`src/rtl/urf_pkg.sv`:
```
// -----------------------------------------------------------------------------
// urf_pkg
// Shared constants and types for the universal register array.
//   ADDR_WIDTH  : width of the read/write address ports (full-width compare)
//   urf_state_e : clear-sequencer state (CLEAR sweep, then IDLE)
// -----------------------------------------------------------------------------
package urf_pkg;

    localparam int ADDR_WIDTH = 32;

    typedef enum logic {
        CLEAR = 1'b0,
        IDLE  = 1'b1
    } urf_state_e;

endpackage

```
`src/rtl/urf_clear_seq.sv`:
```
// -----------------------------------------------------------------------------
// urf_clear_seq
// Post-reset clear sequencer. Walks a pointer across every entry of the array,
// asking for a zero write at each, then parks in IDLE until the next reset.
//   clk        : clock, rising edge
//   rst_ni     : synchronous active-low reset
//   clr_we_o   : request to write zero at clr_addr_o this edge
//   clr_addr_o : entry being cleared (zero-extended pointer)
//   busy_o     : registered, high from reset until the sweep completes
//   state_o    : current sequencer state (debug / gating)
// -----------------------------------------------------------------------------
module urf_clear_seq
    import urf_pkg::*;
#(
    parameter int DEPTH = 32
) (
    input  logic                  clk,
    input  logic                  rst_ni,
    output logic                  clr_we_o,
    output logic [ADDR_WIDTH-1:0] clr_addr_o,
    output logic                  busy_o,
    output urf_state_e            state_o
);

    localparam int PTR_W = (DEPTH > 1) ? $clog2(DEPTH) : 1;

    urf_state_e       state_q, state_d;
    logic [PTR_W-1:0] ptr_q, ptr_d;
    logic             busy_q, busy_d;

    always_comb begin
        state_d  = state_q;
        ptr_d    = ptr_q;
        busy_d   = busy_q;
        clr_we_o = 1'b0;
        unique case (state_q)
            CLEAR: begin
                clr_we_o = 1'b1;
                if (ptr_q == PTR_W'(DEPTH - 1)) begin
                    // Last entry cleared on this edge: busy drops together
                    // with the move to IDLE, so it is low after DEPTH edges.
                    state_d = IDLE;
                    busy_d  = 1'b0;
                    ptr_d   = '0;
                end else begin
                    ptr_d = ptr_q + PTR_W'(1);
                end
            end
            IDLE: begin
                state_d = IDLE;
            end
            default: begin
                state_d = CLEAR;
            end
        endcase
    end

    always_ff @(posedge clk) begin
        if (!rst_ni) begin
            state_q <= CLEAR;
            ptr_q   <= '0;
            busy_q  <= 1'b1;
        end else begin
            state_q <= state_d;
            ptr_q   <= ptr_d;
            busy_q  <= busy_d;
        end
    end

    assign clr_addr_o = {{(ADDR_WIDTH - PTR_W){1'b0}}, ptr_q};
    assign busy_o     = busy_q;
    assign state_o    = state_q;

endmodule

```
`src/rtl/universal_reg_array.sv`:
```
// -----------------------------------------------------------------------------
// universal_reg_array
// DEPTH x DATA_WIDTH register file, one synchronous write port and one
// registered read port. After reset a hardware sweep zeroes every entry; while
// it runs (busy=1) all accesses are ignored and read_data stays 0.
//   clk        : clock, rising edge
//   rst        : synchronous active-low reset
//   read_addr  : read index, full 32-bit compare (>= DEPTH reads as 0)
//   write_addr : write index, full 32-bit compare (>= DEPTH write dropped)
//   write_data : write data
//   write_en   : write strobe
//   read_en    : read strobe; read_data holds when low
//   read_data  : registered read result (read-before-write on collision)
//   busy       : registered, high during reset and the clear sweep
// -----------------------------------------------------------------------------
module universal_reg_array
    import urf_pkg::*;
#(
    parameter int DATA_WIDTH = 8,
    parameter int DEPTH      = 32
) (
    input  logic                  clk,
    input  logic                  rst,
    input  logic [ADDR_WIDTH-1:0] read_addr,
    input  logic [ADDR_WIDTH-1:0] write_addr,
    input  logic [DATA_WIDTH-1:0] write_data,
    input  logic                  write_en,
    input  logic                  read_en,
    output logic [DATA_WIDTH-1:0] read_data,
    output logic                  busy
);

    localparam int PTR_W = (DEPTH > 1) ? $clog2(DEPTH) : 1;

    logic [DATA_WIDTH-1:0] mem [DEPTH];
    logic [DATA_WIDTH-1:0] read_data_q;

    logic                  clr_we;
    logic [ADDR_WIDTH-1:0] clr_addr;
    urf_state_e            seq_state;

    logic                  idle;
    logic                  wr_hit;
    logic                  rd_hit;

    urf_clear_seq #(
        .DEPTH (DEPTH)
    ) u_clear_seq (
        .clk        (clk),
        .rst_ni     (rst),
        .clr_we_o   (clr_we),
        .clr_addr_o (clr_addr),
        .busy_o     (busy),
        .state_o    (seq_state)
    );

    assign idle   = (seq_state == IDLE);
    assign wr_hit = write_addr < ADDR_WIDTH'(DEPTH);
    assign rd_hit = read_addr  < ADDR_WIDTH'(DEPTH);

    // Storage has no reset so it can map onto RAM; the sweep provides the
    // zero initialisation instead. Nothing is written while rst is low.
    always_ff @(posedge clk) begin
        if (rst) begin
            if (clr_we) begin
                mem[clr_addr[PTR_W-1:0]] <= '0;
            end else if (idle && write_en && wr_hit) begin
                mem[write_addr[PTR_W-1:0]] <= write_data;
            end
        end
    end

    // Reads sample the array before this edge's write lands, giving
    // read-before-write on a same-address collision.
    always_ff @(posedge clk) begin
        if (!rst) begin
            read_data_q <= '0;
        end else if (idle && read_en) begin
            read_data_q <= rd_hit ? mem[read_addr[PTR_W-1:0]] : '0;
        end
    end

    assign read_data = read_data_q;

endmodule

```
`config.mk`:
```
export PLATFORM = ihp-sg13g2
export DESIGN_NAME = universal_reg_array
export DESIGN_NICKNAME = d
export VERILOG_FILES = /design/src/rtl/urf_pkg.sv /design/src/rtl/urf_clear_seq.sv /design/src/rtl/universal_reg_array.sv
export SDC_FILE = /design/constraint.sdc
export NUM_CORES = 1
export LEC_CHECK = 0
export ABC_AREA = 0
export BUFFER_PORTS_ARGS = -buffer_cell sg13g2_buf_2
export CAP_MARGIN = 30
export CORE_MARGIN = 20
export CORE_UTILIZATION = 60
export DETAILED_ROUTE_END_ITERATION = 8
export PLACE_DENSITY = 0.82
export SKIP_CTS_REPAIR_TIMING = 1
export SYNTH_ARGS = -nofsm -noshare
export SYNTH_HDL_FRONTEND = slang
export SYNTH_SLANG_ARGS = --single-unit
```
`constraint.sdc`:
```
create_clock -name clk -period 1.6 [get_ports clk]
set_input_delay 0 -clock clk [delete_from_list [all_inputs] [get_ports clk]]
set_output_delay 0 -clock clk [all_outputs]
set_load 0.05 [all_outputs]
```
`ihp-sg13g2_excerpts/config.mk`:
```
# Some lines of ihp-sg13g2/config.mk
# A value set with ?= is a default, which the design's own settings replace.
export DONT_USE_CELLS += \
sg13g2_lgcp_1 \
sg13g2_sighold \
sg13g2_slgcp_1 \
sg13g2_dfrbp_2
export IO_PLACER_V ?= Metal2
export IO_PLACER_H ?= Metal3
export CORE_MARGIN ?= 17.5
export PLACE_DENSITY ?= 0.65
export MIN_ROUTING_LAYER    ?= Metal2
export MAX_ROUTING_LAYER    ?= Metal5
```
`ihp-sg13g2_excerpts/tech.lef`:
```
# Some lines of ihp-sg13g2/lef/sg13g2_tech.lef
LAYER Metal1
  TYPE ROUTING ;
  DIRECTION HORIZONTAL ;
  PITCH 0.42 ;
  WIDTH 0.16 ;
END Metal1
LAYER Metal2
  TYPE ROUTING ;
  DIRECTION VERTICAL ;
  PITCH 0.48 ;
  WIDTH 0.20 ;
END Metal2
LAYER Metal3
  TYPE ROUTING ;
  DIRECTION HORIZONTAL ;
  PITCH 0.42 ;
  WIDTH 0.20 ;
END Metal3
LAYER Metal4
  TYPE ROUTING ;
  DIRECTION VERTICAL ;
  PITCH 0.48 ;
  WIDTH 0.20 ;
END Metal4
LAYER Metal5
  TYPE ROUTING ;
  DIRECTION HORIZONTAL ;
  PITCH 0.42 ;
  WIDTH 0.20 ;
END Metal5
# Some lines of ihp-sg13g2/lef/sg13g2_stdcell.lef
SITE CoreSite
  CLASS CORE ;
  SIZE 0.48 BY 3.78 ;
END CoreSite
```
`ihp-sg13g2_excerpts/setRC.tcl`:
```
# Some lines of ihp-sg13g2/setRC.tcl
# Resistance in kohm and capacitance in pF, per um of wire. Final timing uses extracted values instead.
set_layer_rc -layer Metal2 -resistance 2.53519E-03 -capacitance 1.69121E-04
set_layer_rc -layer Metal3 -resistance 1.54329E-03 -capacitance 1.82832E-04
set_layer_rc -layer Metal4 -resistance 6.31424E-04 -capacitance 1.66454E-04
set_layer_rc -layer Metal5 -resistance 6.84051E-04 -capacitance 8.57431E-05
set_wire_rc -signal -resistance 2.07259E-03 -capacitance 1.73072E-04
set_wire_rc -clock -resistance 2.48603E-03 -capacitance 1.44812E-04
```
`ihp-sg13g2_excerpts/cells.lib`:
```
/* Excerpt of the cell library that the flow read, with its values unchanged. Cells: for some kinds
   of gate, the type with the most total area after synthesis of the first run. It also covers part
   of the worst setup path after synthesis of the first run. Delay tables are given for some arcs of
   that path, cut to the rows and columns near its slews and loads. Further tables are examples,
   with their first few index points only. Other cells, attributes and tables are omitted. */
/* ihp-sg13g2/lib/sg13g2_stdcell_typ_1p20V_25C.lib */
library (sg13g2_stdcell_typ_1p20V_25C) {
  delay_model : table_lookup;
  capacitive_load_unit (1,pf);
  leakage_power_unit : "1pW";
  time_unit : "1ns";
  voltage_unit : "1V";
  nom_temperature : 25;
  nom_voltage : 1.2;
  operating_conditions (sg13g2_stdcell_typ_1p20V_25C) {
    process : 1;
    temperature : 25;
    voltage : 1.2;
  }
  power_lut_template (POWER_7x7ds1) {
    variable_1 : input_transition_time;
    variable_2 : total_output_net_capacitance;
  }
  lu_table_template (TIMING_DELAY_7x7ds1) {
    variable_1 : input_net_transition;
    variable_2 : total_output_net_capacitance;
  }
  power_lut_template (passive_POWER_7x1ds1) {
    variable_1 : input_transition_time;
  }
  cell (sg13g2_buf_4) {
    area : 14.5152;
    cell_leakage_power : 337.354;
    pin (X) {
      direction : "output";
      function : "A";
      max_capacitance : 1.2;
    }
    pin (A) {
      direction : "input";
      capacitance : 0.00370215;
    }
  }
  cell (sg13g2_buf_8) {
    area : 23.5872;
    pin (X) {
      direction : "output";
      function : "A";
      max_capacitance : 2.4;
      timing () {
        related_pin : "A";
        timing_sense : positive_unate;
        timing_type : combinational;
        cell_rise (TIMING_DELAY_7x7ds1) {
          index_1 ("0.0186, 0.0966, 0.174");
          index_2 ("0.001, 0.1872");
          values ( \
            "0.0558704, 0.128711", \
            "0.0936785, 0.167695", \
            "0.118276, 0.194256" \
          );
        }
      }
    }
    pin (A) {
      direction : "input";
      capacitance : 0.00856578;
    }
  }
  cell (sg13g2_dfrbpq_1) {
    area : 48.9888;
    cell_leakage_power : 510.516;
    pin (Q) {
      direction : "output";
      function : "IQ";
      max_capacitance : 0.3;
      timing () {
        related_pin : "CLK";
        timing_sense : non_unate;
        timing_type : rising_edge;
        cell_rise (TIMING_DELAY_7x7ds1) {
          index_1 ("0.0186, 0.0966");
          index_2 ("0.001, 0.0234");
          values ( \
            "0.156312, 0.221556", \
            "0.193883, 0.259702" \
          );
        }
      }
    }
    pin (CLK) {
      direction : "input";
      capacitance : 0.00276968;
      internal_power () {
        rise_power (passive_POWER_7x1ds1) {
          index_1 ("0.0186, 0.0966, 0.174");
          values ( \
            "0.0110468, 0.0106605, 0.0106869" \
          );
        }
      }
    }
    pin (D) {
      direction : "input";
      capacitance : 0.00141962;
    }
    pin (RESET_B) {
      direction : "input";
      capacitance : 0.00508666;
    }
    ff (IQ,IQN) {
      clear : "RESET_B'";
      clocked_on : "CLK";
      next_state : "D";
    }
  }
  cell (sg13g2_mux4_1) {
    area : 38.1024;
    cell_leakage_power : 464.975;
    pin (X) {
      direction : "output";
      function : "(A0*(!S0*!S1))+(A1*(S0*!S1))+(A2*(!S0*S1))+(A3*(S0*S1))";
      max_capacitance : 0.3;
    }
    pin (A0) {
      direction : "input";
      capacitance : 0.0027824;
    }
    pin (A1) {
      direction : "input";
      capacitance : 0.00275974;
    }
    pin (A2) {
      direction : "input";
      capacitance : 0.00278105;
    }
    pin (A3) {
      direction : "input";
      capacitance : 0.00284281;
    }
    pin (S0) {
      direction : "input";
      capacitance : 0.00824878;
    }
    pin (S1) {
      direction : "input";
      capacitance : 0.00501805;
    }
  }
  cell (sg13g2_o21ai_1) {
    area : 9.072;
    cell_leakage_power : 126.64;
    pin (Y) {
      direction : "output";
      function : "!((A1+A2)*B1)";
      max_capacitance : 0.3;
      timing () {
        related_pin : "A1";
        timing_sense : negative_unate;
        timing_type : combinational;
        cell_rise (TIMING_DELAY_7x7ds1) {
          index_1 ("0.0186, 0.0966, 0.174");
          index_2 ("0.001, 0.0234");
          values ( \
            "0.0668415, 0.223627", \
            "0.0953483, 0.256032", \
            "0.113884, 0.283765" \
          );
        }
      }
      internal_power () {
        related_pin : "B1";
        rise_power (POWER_7x7ds1) {
          index_1 ("0.0186, 0.0966");
          index_2 ("0.001, 0.0234, 0.039");
          values ( \
            "0.00172614, 0.00224959, 0.00224182", \
            "0.00156982, 0.00200902, 0.00204874" \
          );
        }
      }
    }
    pin (A1) {
      direction : "input";
      capacitance : 0.00337155;
    }
    pin (A2) {
      direction : "input";
      capacitance : 0.0033406;
    }
    pin (B1) {
      direction : "input";
      capacitance : 0.00320963;
    }
  }
  cell (sg13g2_or2_1) {
    area : 9.072;
    pin (X) {
      direction : "output";
      function : "(A+B)";
      max_capacitance : 0.3;
      timing () {
        related_pin : "A";
        timing_sense : positive_unate;
        timing_type : combinational;
        cell_fall (TIMING_DELAY_7x7ds1) {
          index_1 ("0.0186, 0.0966");
          index_2 ("0.001, 0.0234");
          values ( \
            "0.0927283, 0.157376", \
            "0.122088, 0.187558" \
          );
        }
      }
    }
    pin (A) {
      direction : "input";
      capacitance : 0.00246875;
    }
    pin (B) {
      direction : "input";
      capacitance : 0.00229712;
    }
  }
}
```
== Word-level counts from Yosys, hierarchy flattened ==
Memory sizes are Yosys's and may differ from the RTL's.
Cells that the tools add are included.
Operators by class
  reduce and logical (&&, ||, !) cells: 5
  order comparisons: 2
  add/subtract/negate cells: 1
  bitwise logic cells: 1
  multiplexer cells: 14
  equal/unequal tests: 1
Operators with widths (count)
  $lt A32 B6 Y1 const B: 2
  $mux W8: 2
  $mux W5: 2
  $mux W1: 9
  $reduce_or A8 Y1: 1
  $add A5 B1 Y5 const B: 1
  $eq A5 B5 Y1 const B: 1
  $logic_and A1 B1 Y1: 3
  $pmux W1 S2: 1
  $reduce_and A2 Y1: 1
  $not A1 Y1: 1
Word-level totals
  memory bits (writable): 256
  memories kept: 1
  bits of input ports: 76
  output and inout port bits: 9
  bits in registers: 15
Memory list
  mem: words 32, bits a word 8, read ports 1, clocked after memory_dff 0, wr ports 1, line universal_reg_array.sv:35  | logic [DATA_WIDTH-1:0] mem [DEPTH];

== Logic depth before layout (Yosys ltp) ==
Gate-level depths: netlist of the first run.
  depth after elaboration: 8
  depth in mapped cells: 10

== Hierarchy ==
A second synthesis of the first run with hierarchy kept.
Second synthesis, totals
  cells, all modules: 1307
  area, all modules: 25199.8 µm²
By module, submodules not included
  universal_reg_array: sequential area each 12933.0 µm², cells each 1246, times used 1, area an instance 24406.9 µm²
  urf_clear_seq: sequential area each 342.9 µm², cells each 61, times used 1, area an instance 792.9 µm²

== Worst setup path before layout of the first run ==
No wires, ideal clock.
  kind: reg2reg
  from: register u_clear_seq.state_q, in the netlist u_clear_seq.state_o
  to: memory mem[17][0]
  slack: 0.211 ns
  data required time: 1.470 ns
  arrival time: 1.259 ns
  setup time: 0.130 ns
  path buffers: 5
  cell stages (with the launch flop): 11
  period minus slack after synthesis: 1.389 ns
  path through: dfrbpq_1 > buf_2 > nand4_1 > nor4_2 > buf_8 > buf_16 > mux2_1 > buf_8 > or2_1 > buf_8 > o21ai_1
On the way
  longest elaborated chain between the ends: 8
  elaborated cells on any way between the ends: 13
  those cells by class: mux: 10; reduce/logical: 3
RTL lines
  start: declaration: line urf_clear_seq.sv:27  | urf_state_e state_q, state_d;
  start signal: assignment: line urf_clear_seq.sv:64  | state_q <= state_d;
  $logic_and A1 B1 Y1 (2 in series): line universal_reg_array.sv:67  | end else if (idle && write_en && wr_hit) begin
  $mux W1: line universal_reg_array.sv:67
  $mux W1: line universal_reg_array.sv:65  | if (clr_we) begin
  $mux W1: line universal_reg_array.sv:64  | if (rst) begin
  $mux W1 (not written as such): line universal_reg_array.sv:68  | mem[write_addr[PTR_W-1:0]] <= write_data;
  $reduce_or A8 Y1 (no line)
  $mux W8 (no line) (tied with other cells)
  end: declaration: line universal_reg_array.sv:35
Several ways; a longest one is shown, not always the timed one.

== Worst setup path in the final report of the first run ==
  from: register u_clear_seq.state_q, in the netlist u_clear_seq.state_o
  to: memory mem[25][1]
The elaborated chain is that of the path after synthesis.

== Cells and area after synthesis of the first run, for the excerpt's cell types ==
Instances and area
  dfrbpq_1: count 271, area 13276.0 µm²
  o21ai_1: count 529, area 4799.1 µm²
  mux4_1: count 66, area 2514.8 µm²
  buf_4: count 64, area 929.0 µm²
  buf_8: count 25, area 589.7 µm²
  or2_1: count 36, area 326.6 µm²
  other types (25): count 260, area 2501.8 µm²
  total: count 1251, area 24936.9 µm²

== Slew, load and delay along the worst setup path after synthesis of the first run ==
No wires, ideal clock.
Launch
  kind: reg2reg
  clock arrival at the launching flip-flop: 0.0000 ns
Arc by arc
  dfrbpq_1: arc CLK to Q, edge in and out rise to rise, input slew 0.0000 ns, load capacitance 0.0027 pF, cell delay 0.1522 ns
  buf_2: arc A to X, edge in and out rise to rise, input slew 0.0235 ns, load capacitance 0.0206 pF, cell delay 0.0884 ns
  nand4_1: arc A to Y, edge in and out rise to fall, input slew 0.0532 ns, load capacitance 0.0057 pF, cell delay 0.1072 ns
  nor4_2: arc B to Y, edge in and out fall to rise, input slew 0.1043 ns, load capacitance 0.0087 pF, cell delay 0.1800 ns
  buf_8: arc A to X, edge in and out rise to rise, input slew 0.1417 ns, load capacitance 0.0550 pF, cell delay 0.1298 ns
  buf_16: arc A to X, edge in and out rise to rise, input slew 0.0454 ns, load capacitance 0.0400 pF, cell delay 0.0766 ns
  mux2_1: arc S to X, edge in and out rise to fall, input slew 0.0251 ns, load capacitance 0.0084 pF, cell delay 0.1633 ns
  buf_8: arc A to X, edge in and out fall to fall, input slew 0.0508 ns, load capacitance 0.0271 pF, cell delay 0.0876 ns
  or2_1: arc A to X, edge in and out fall to fall, input slew 0.0268 ns, load capacitance 0.0084 pF, cell delay 0.1172 ns
  buf_8: arc A to X, edge in and out fall to fall, input slew 0.0438 ns, load capacitance 0.0262 pF, cell delay 0.0840 ns
  o21ai_1: arc A1 to Y, edge in and out fall to rise, input slew 0.0262 ns, load capacitance 0.0014 pF, cell delay 0.0725 ns
End of the path
  arrival time: 1.2590 ns
  data required time: 1.4697 ns
  slack: 0.2108 ns

==> results of run 1 <==
-- cell families after synthesis --
group,after synthesis
AO/OA/AOI/OAI,542
flip-flops,271
AND/OR/NAND/NOR,191
buffers and inverters,161
multiplexers,81
XOR/XNOR,4
other,1
-- worst max-delay path: stages (launching register included) --
cell	delay [ns]
dfrbpq_2	0.19
nand4_1	0.13
nor4_2	0.17
buf_8	0.12
mux2_1	0.24
buf_4	0.14
buf_1	0.17
o21ai_1	0.17
o21ai_1	0.08
-- sequential cells by signal, summed over array words and instances (netlist names) --
name,flops
mem,256
u_clear_seq.ptr_q,5
u_clear_seq.state_o,1
u_clear_seq.busy_o,1
read_data,8
-- power by group --
part	total, µW	internal, µW	switching, µW
Clock	6090	4030	2060
Sequential	9190	9180	6.77
Combinational	781	350	432
-- area by class of cell --
| cell class | instances | area share [%] |
|---|---|---|
| sequential | 271 | 44.5 |
| multi-input combinational | 818 | 32.0 |
| timing repair buffer | 308 | 9.94 |
| clock buffer | 49 | 6.79 |
| tie | 271 | 6.59 |
| inverter | 8 | 0.146 |
| clock inverter | 1 | 0.0182 |
-- through the flow --
step | hold slack (ns) | setup TNS [ns]
final | 0.0472 | 0
after global routing | 0.0339 | -0.0107
after CTS | -0.160 | -1.69
after detailed placement | 0.167 | -7.89
after global placement | 0.164 | -0.779
after floorplan | 0.0643 | 0
-- metal layers --
metal | global-route usage [%] | routed length [µm]
Metal2 | 30.4 | 27000
Metal5 | 0 | 158
Metal4 | 0.808 | 4290
Metal3 | 18.4 | 24600
-- synth_stat cells, drive strengths merged --
master	n	area (µm²)
a22oi	6	65.1
xor2	3	43.5
nor4	18	218
nor2	26	189
nor2b	9	81.6
nor3	25	234
nand4	9	98.0
dfrbpq	271	13300
nand2	40	319
xnor2	1	14.5
or2	36	327
a21oi	7	74.4
tiehi	1	7.26
mux4	66	2510
and2	4	36.3
mux2	15	274
nand3b	1	12.7
nand2b	16	145
inv	8	43.5
o21ai	529	4800
nand3	7	63.5
buf	153	2100
-- how the worst max path moves through the flow --
stage | cells past startpoint | start | slack, ns | endpoint
after global placement | 10 | write_addr[13] | -0.03 | mem[20][6]
after detailed placement | 10 | write_addr[8] | -0.1 | mem[20][2]
after CTS | 8 | u_clear_seq.state_o | -0.05 | mem[23][0]
after global routing | 7 | u_clear_seq.state_o | -0.006 | mem[1][4]
final | 8 | u_clear_seq.state_o | 0.06 | mem[25][1]
after floorplan | 10 | u_clear_seq.state_o | 0.21 | mem[17][0]
==> results.ini, run 1 <==
[run_status]
outcome = finished clean

[routing]
drt_first_iter_violations = 1017
vias_per_cell = 6.77
drtPass1Iterations = 5
ant_nets = 0
vias = 11700
wl_per_cell_um = 32.5
totalWireLength_um = 56000
drc_errors = 0

[sta]
rsz0062_at_grt = true
min_period_ns = 1.54
finalSetupViolations = 0
worst_pin_slew_ns = 0.359
drv_fanout = 0
drv_slew = 0
clock.fmax_mhz = 649
finalWorstSetupSlack_ns = 0.0582
skew_ns = 0.0106
hold_viol = 0
slew_headroom_pct = 85.7
period_share_pct = 96.4

[finish]
n_antenna_cell = 0
mostFrequentLayoutCells = 529 x o21ai_1, 271 x tiehi, 270 x dfrbpq_1
design_area_um2 = 29800
num-fill-cells = 1601
drive_gt1_share_pct = 15.2
nNetsFinal = 1797
layout_commonest_cell = o21ai_1
synthToLayoutAreaGrowth_pct = 19.6
fin_cells = 1726
multi_input_area_um2 = 9550
final_core_util_pct = 73.2
seqCellArea_um2 = 13300

[yosys]
synthMuxAreaShare_pct = 11.2
syn_area_per_cell_um2 = 19.9
synthXorXnorAreaFrac_pct = 0.233
seq_area_frac_synth_pct = 53.2
syn_inst = 1251
synthSimpleGateAreaFrac_pct = 6.91
syn_area_um2 = 24900
synth_comb_area_leader = compound AO/OA/AOI/OAI gates
ys.warnings.count = 1
yosysUniqueCellTypes = 31
ys_seq_elements = 271
synth-compound-area-share_pct = 19.8

[grt]
grt_pass1_vias = 11200
antenna_found_initial = 0
gr-total-overflow = 0
grt_util_all_layers_pct = 12.0
grt_pass1_wl_um = 82600
grt_max_degree = 9

[pwr]
power.density_nw_per_um2 = 538
power_leakage_uw = 0.921
vdd_drop_max_mv = 8.04
power_uw = 16100

[setup_path]
rrSetupSlack_ns = 0.06
rr_endpoint = mem[25][1]
arrival_ns = 1.72
criticalPathCategory = flop to flop
rr_startpoint = u_clear_seq.state_o
required_ns = 1.78
r2r.worst_path.cells = 8
critPathCaptureType = flop
path_max_fanout = 8
cp-start-kind = flop

[cts]
clock_latency_ns = 0.31
cts_made_buffers = 43
cts_tree = done
clk_pin_slew_worst_paths_ns = 0.03
clockBufferDepth = 3
cts.sink_count = 271
root_buffer = buf_8
htree_levels = 3

[place]
port_buffers = 84
gp_congestion = 0.506
hpwl_um = 40500
dpl_cell_area_um2 = 27300
dp_cells = 1647
post-place-ws_ns = -0.0992

[floorplanning]
rows = 53
start_util_pct = 61.2
n_tap_cell = 0
boundaryPins = 85
core_area_um2 = 40800
die-area_um2 = 59500
die_h_um = 244
die_x_um = 244

[run]
drv.max_cap_violation_count = 0

[worst_hold_path]
hold_path_class = primary input to flop
hold_end = read_data[6]
hold_path_depth = 5
hp-start = read_en

Power figures use the tool's default switching activity.
==> inputs of run 2 (changes only) <==
--- a/config.mk
+++ b/config.mk
@@ -9,9 +9,9 @@
 export BUFFER_PORTS_ARGS = -buffer_cell sg13g2_buf_2
 export CAP_MARGIN = 30
 export CORE_MARGIN = 20
-export CORE_UTILIZATION = 60
+export CORE_UTILIZATION = 55
 export DETAILED_ROUTE_END_ITERATION = 8
-export PLACE_DENSITY = 0.82
+export PLACE_DENSITY = 0.79
 export SKIP_CTS_REPAIR_TIMING = 1
 export SYNTH_ARGS = -nofsm -noshare
 export SYNTH_HDL_FRONTEND = slang
==> constraint.sdc (replaced) <==
create_clock -name clk -period 1.25 [get_ports clk]
set_input_delay 0 -clock clk [delete_from_list [all_inputs] [get_ports clk]]
set_output_delay 0 -clock clk [all_outputs]
set_load 0.05 [all_outputs]
==> run 2 against run 1 <==
Compared with the run above: the flow now finishes with violations (negative setup slack); routed wire length up 21%; sequential cell count unchanged; maximum frequency down 9.1%; core utilization up 1.3 points; register-to-register slack worse by 0.50 ns; clock power up 30%; critical path depth unchanged; power up 31%; worst setup slack worse by 0.50 ns; highest routed layer unchanged.
==> results.ini, run 2 (synthesized netlist as in run 1, its figures left out) <==
[grt]
grt_pass1_vias = 11700  ; +4.6%
gr-total-overflow = 0  ; unchanged
grt_pass1_wl_um = 87100  ; +5.5%
antenna_found_initial = 0  ; unchanged
grt_util_all_layers_pct = 11.7  ; -0.38 points
grt_max_degree = 9  ; unchanged

[sta]
finalWorstSetupSlack_ns = -0.446  ; -0.504 ns
min_period_ns = 1.70  ; +0.154 ns
drv_fanout = 0  ; unchanged
drv_slew = 0  ; unchanged
hold_viol = 0  ; unchanged
skew_ns = 0.00680  ; -0.00377 ns
worst_pin_slew_ns = 0.265  ; -0.0941 ns
slew_headroom_pct = 89.4  ; +3.8 points
rsz0062_at_grt = true
finalSetupViolations = 256  ; +256
clock.fmax_mhz = 590  ; -9.1%
whs_ns = 0.00609  ; -0.0411 ns
period_share_pct = 136  ; +39 points

[pwr]
power.density_nw_per_um2 = 637  ; +18%
vdd_drop_max_mv = 17.8  ; +120%
power_uw = 21000  ; +31%
power_leakage_uw = 1.04  ; +13%

[run_status]
violations = negative setup slack
outcome = finished with violations

[floorplanning]
die_x_um = 253  ; +3.7%
die_h_um = 253  ; +3.7%
start_util_pct = 56.4  ; -4.8 points
rows = 55  ; +3.8%
boundaryPins = 85  ; unchanged
n_tap_cell = 0  ; unchanged
core_area_um2 = 44200  ; +8.4%
die-area_um2 = 64000  ; +7.6%

[cts]
cts_tree = done
clock_latency_ns = 0.31  ; about the same
cts.sink_count = 271  ; unchanged
cts_made_buffers = 43  ; unchanged
clk_pin_slew_worst_paths_ns = 0.03  ; about the same
root_buffer = buf_8
htree_levels = 3  ; unchanged
clockBufferDepth = 3  ; unchanged

[setup_path]
cp-start-kind = flop
cp_slowest_stage_delay_ns = 0.24  ; about the same
r2r.worst_path.cells = 8  ; unchanged
path_max_fanout = 5  ; -3
cpMaxStageDelayCell = mux2_2
startpoint = u_clear_seq.state_o
rrSetupSlack_ns = -0.45  ; -0.50 ns
crit_top_cell = buf_1
crit_chain = nand4_1 > nor4_2 > buf_2 > mux2_2 > buf_1 > or2_1 > buf_1 > o21ai_1
arrival_ns = 1.86  ; +0.14 ns
endpoint = mem[27][1]
rr_startpoint = u_clear_seq.state_o
required_ns = 1.41  ; -0.37 ns
critPathCaptureType = flop
criticalPathCategory = flop to flop
rr_endpoint = mem[27][1]

[run]
drv.max_cap_violation_count = 0  ; unchanged

[finish]
n_antenna_cell = 0  ; unchanged
seqCellArea_um2 = 13300  ; about the same
nNetsFinal = 1905  ; +6.0%
multi_input_area_um2 = 9550  ; about the same
layout_commonest_cell = o21ai_1
synthToLayoutAreaGrowth_pct = 32.1
drive_gt1_share_pct = 21.1  ; +5.9 points
fin_cells = 1834  ; +6.3%
mostFrequentLayoutCells = 529 x o21ai_1, 271 x dfrbpq_1, 271 x tiehi
final_core_util_pct = 74.5  ; +1.3 points
num-fill-cells = 1536  ; -4.1%
largest_register_ffs = 256  ; unchanged

[routing]
vias = 13000  ; +11%
drc_errors = 0  ; unchanged
drt_first_iter_violations = 1404  ; +38%
totalWireLength_um = 67500  ; +21%
ant_nets = 0  ; unchanged
drtPass1Iterations = 5  ; unchanged
wl_per_cell_um = 36.8  ; +13%
vias_per_cell = 7.10  ; +4.9%

[worst_hold_path]
hold_path_class = primary input to flop
hp-start = write_data[5]

[place]
post-place-ws_ns = -0.359  ; -0.260 ns
port_buffers = 84  ; unchanged
hpwl_um = 43100  ; +6.2%
dp_cells = 1761  ; +6.9%
gp_congestion = 0.638  ; +26%

## run 2: changes by cell type in the layout (fill, tap and decap cells not counted), moves of 2 or more
| cell | delta |
|---|---|
| buf_1 | -19 |
| buf_16 | +22 |
| buf_2 | -6 |
| buf_4 | +34 |
| buf_8 | +76 |
| mux2_1 | -2 |
| mux2_2 | +2 |
| or2_1 | +2 |
| or2_2 | -2 |
## run 2: through the flow
stage	TNS, ns	cell area (µm²)
3_3_place_gp	-65.78	29500
3_5_place_dp	-75.71	29500
5_1_grt	-101.08	32900
4_1_cts	-39.53	31600
6_report	-76.96	32900
2_1_floorplan	-8.05	27200
## run 2: power by group
part           switching (µW)  internal, µW  total (µW)
logic                     618           673        1290
registers                7.65         11700       11800
clock network            2760          5160        7920
total                    3380         17600       21000
## run 2: area by class of cell
type | count | area share [%]
Timing Repair Buffer | 416 | 18.4
Clock buffer | 49 | 6.15
Clock inverter | 1 | 0.0165
Multi-Input combinational cell | 818 | 29.0
Inverter | 8 | 0.132
Sequential cell | 271 | 40.3
Tie cell | 271 | 5.97
## run 2: critical path, delay by kind of cell, from the launching register on
family	cells	cell delay, ns
flops	1	0.19
compound gates	1	0.14
mux	1	0.24
buf+inv	3	0.45
simple gates	3	0.54
## run 2: routing by layer
metal	GRT usage (%)	vias to the layer above	wire length [µm]
Metal1	-	5724	-
Metal2	29.2	6264	31900
Metal3	18.0	1014	27800
Metal4	0.717	25	7680
Metal5	0	-	163
## run 2: worst min path at each step
stage / end / slack (ns) / cells after the start
floorplan: u_clear_seq.busy_o / 0.06 / 1
global placement: u_clear_seq.busy_o / 0.24 / 3
detailed placement: u_clear_seq.busy_o / 0.25 / 3
CTS: u_clear_seq.busy_o / -0.07 / 3
global route: mem[18][5] / 0.002 / 4
finish: mem[18][5] / 0.006 / 4
==> inputs of run 3 (changes only) <==
--- a/config.mk
+++ b/config.mk
@@ -12,6 +12,7 @@
 export CORE_UTILIZATION = 55
 export DETAILED_ROUTE_END_ITERATION = 8
 export PLACE_DENSITY = 0.79
+export REMOVE_ABC_BUFFERS = 1
 export SKIP_CTS_REPAIR_TIMING = 1
 export SYNTH_ARGS = -nofsm -noshare
 export SYNTH_HDL_FRONTEND = slang
==> run 3 against run 2 <==
Compared with the run above: the flow still finishes with violations (negative setup slack); routed wire length fell by 5.0%; first-iteration DRC count down 10%; via count shrank 2.7%; combinational power decreased by 6%; worst setup slack better by 0.22 ns; cell area decreased by 0.51%; largest cell class unchanged; hold slack gained 0.0066 ns; final cell count up 0.65%.
==> results.ini, run 3 (synthesized netlist as in run 1, its figures left out) <==
[setup_path]
required_ns = 1.44  ; +0.03 ns
critPathBufInv = 4  ; +1
path_max_fanout = 8  ; +3
arrival_ns = 1.67  ; -0.19 ns
cp-start-kind = flop
cpMaxStageDelayCell = mux2_1
crit_chain = nand4_1 > nor4_2 > buf_8 > buf_1 > mux2_1 > buf_4 > buf_2 > o21ai_1 > o21ai_1
criticalPathCategory = flop to flop
crit_family = buffers and inverters
critPathCaptureType = flop
cp_slowest_stage_delay_ns = 0.19  ; -0.05 ns
crit_top_cell = o21ai_1

[floorplanning]
die_x_um = 253  ; unchanged
core_area_um2 = 44200  ; unchanged
start_util_pct = 56.4  ; unchanged
boundaryPins = 85  ; unchanged
rows = 55  ; unchanged
die-area_um2 = 64000  ; unchanged
die_h_um = 253  ; unchanged
n_tap_cell = 0  ; unchanged

[sta]
drv_slew = 0  ; unchanged
min_period_ns = 1.48  ; -0.218 ns
finalSetupViolations = 256  ; unchanged
rsz0062_at_grt = true
clock.fmax_mhz = 677  ; +15%
drv_fanout = 0  ; unchanged
period_share_pct = 118  ; -17 points
worst_pin_slew_ns = 0.258  ; -0.00712 ns
finalWorstSetupSlack_ns = -0.228  ; +0.218 ns
hold_viol = 0  ; unchanged
slew_headroom_pct = 89.7  ; +0.28 points
skew_ns = 0.0118  ; +0.00502 ns

[run_status]
outcome = finished with violations
violations = negative setup slack

[finish]
drive_gt1_share_pct = 21.3  ; +0.24 points
n_antenna_cell = 0  ; unchanged
num-fill-cells = 1606  ; +4.6%
synthToLayoutAreaGrowth_pct = 31.4
fin_cells = 1846  ; +0.65%
mostFrequentLayoutCells = 529 x o21ai_1, 271 x dfrbpq_1, 271 x tiehi
layout_commonest_cell = o21ai_1
largest_register_ffs = 256  ; unchanged
nNetsFinal = 1917  ; +0.63%

[routing]
drc_errors = 0  ; unchanged
drt_first_iter_violations = 1260  ; -10%
totalWireLength_um = 64100  ; -5.0%
vias = 12700  ; -2.7%
drtPass1Iterations = 5  ; unchanged
vias_per_cell = 6.87  ; -3.3%
ant_nets = 0  ; unchanged
wl_per_cell_um = 34.7  ; -5.6%

[cts]
clockBufferDepth = 3  ; unchanged
cts_tree = done
htree_levels = 3  ; unchanged
cts.sink_count = 271  ; unchanged
clk_pin_slew_worst_paths_ns = 0.03  ; about the same
root_buffer = buf_8
clock_latency_ns = 0.32  ; about the same
cts_made_buffers = 43  ; unchanged

[place]
port_buffers = 84  ; unchanged
gp_congestion = 0.608  ; -4.7%
hpwl_um = 43000  ; -0.21%
post-place-ws_ns = -0.346  ; +0.0133 ns
dp_cells = 1766  ; +0.28%

[grt]
grt_pass1_wl_um = 88000  ; +1.1%
grt_pass1_vias = 11800  ; +0.85%
grt_util_all_layers_pct = 11.8  ; +0.11 points
antenna_found_initial = 0  ; unchanged
gr-total-overflow = 0  ; unchanged
grt_max_degree = 9  ; unchanged

[pwr]
vdd_drop_max_mv = 23.2  ; +30%
power.density_nw_per_um2 = 636  ; -0.13%
intPower_uw = 17500  ; -0.41%
p_sw_share_pct = 15.9  ; -0.19 points
clock_power_share_pct = 37.7  ; about the same
p_sw_uw = 3320  ; -1.8%
power_frac_comb_pct = 5.8  ; -0.4 points
power_frac_seq_pct = 56.4  ; +0.3 points
power_leakage_uw = 1.03  ; -0.47%

[run]
drv.max_cap_violation_count = 0  ; unchanged

[worst_hold_path]
hold_path_class = primary input to flop

==> run 3: cell count changes in the layout (fill, tap and decap cells not counted), moves of 5 or more <==
cell	change
buf_16	-5
buf_2	+16
buf_1	+8
buf_8	-5
==> run 3: power groups by stage <==
stage / combinational (µW) / clock (µW) / sequential (µW)
after floorplan: 470 / 0 / 11900
after global placement: 1010 / 0 / 11900
after detailed placement: 1030 / 0 / 11900
after CTS: 1040 / 7790 / 11800
after global routing: 1280 / 8140 / 11800
final: 1210 / 7860 / 11800
==> run 3: area by class of cell <==
type	count	area (µm²)	share of cell area [%]
multi-input combinational	818	9560	29.2
timing repair buffer	428	5900	18.0
sequential	271	13300	40.5
inverter	8	43.5	0.133
clock inverter	1	5.44	0.0166
tie	271	1970	6.00
clock buffer	49	2030	6.18
==> run 3: stage by stage <==
stage	setup TNS (ns)	util (%)	hold slack, ns	power, µW	cell area [µm²]
global placement	-60.17	66.7	0.254	12900	29500
CTS	-50.99	71.3	-0.0689	20600	31500
finish	-35.83	74.1	0.0127	20800	32800
global route	-60.31	74.1	0.00312	21200	32800
detailed placement	-67.97	66.8	0.263	12900	29500
floorplan	-316.35	-	0.0643	12300	24800
==> run 3: path summary, 6_finish.rpt <==
kind                       startpoint            to  slack, ns  cells past startpoint
setup reg to reg  u_clear_seq.state_o     mem[3][0]      -0.23                      9
hold reg to reg          read_data[7]  read_data[7]       0.28                      2
setup / recovery  u_clear_seq.state_o     mem[3][0]      -0.23                      9
hold / removal          write_data[6]    mem[29][6]       0.01                      4
==> run 3: per-layer routing <==
metal   wire, µm  GRT usage (%)
Metal3     24800           16.7
Metal4      7080           1.18
Metal5       190              0
Metal2     32100           30.9
==> run 3: worst min-delay path: stages <==
cell     delay (ns)
buf_2          0.07
nand2_2        0.04
buf_8          0.10
o21ai_1        0.07
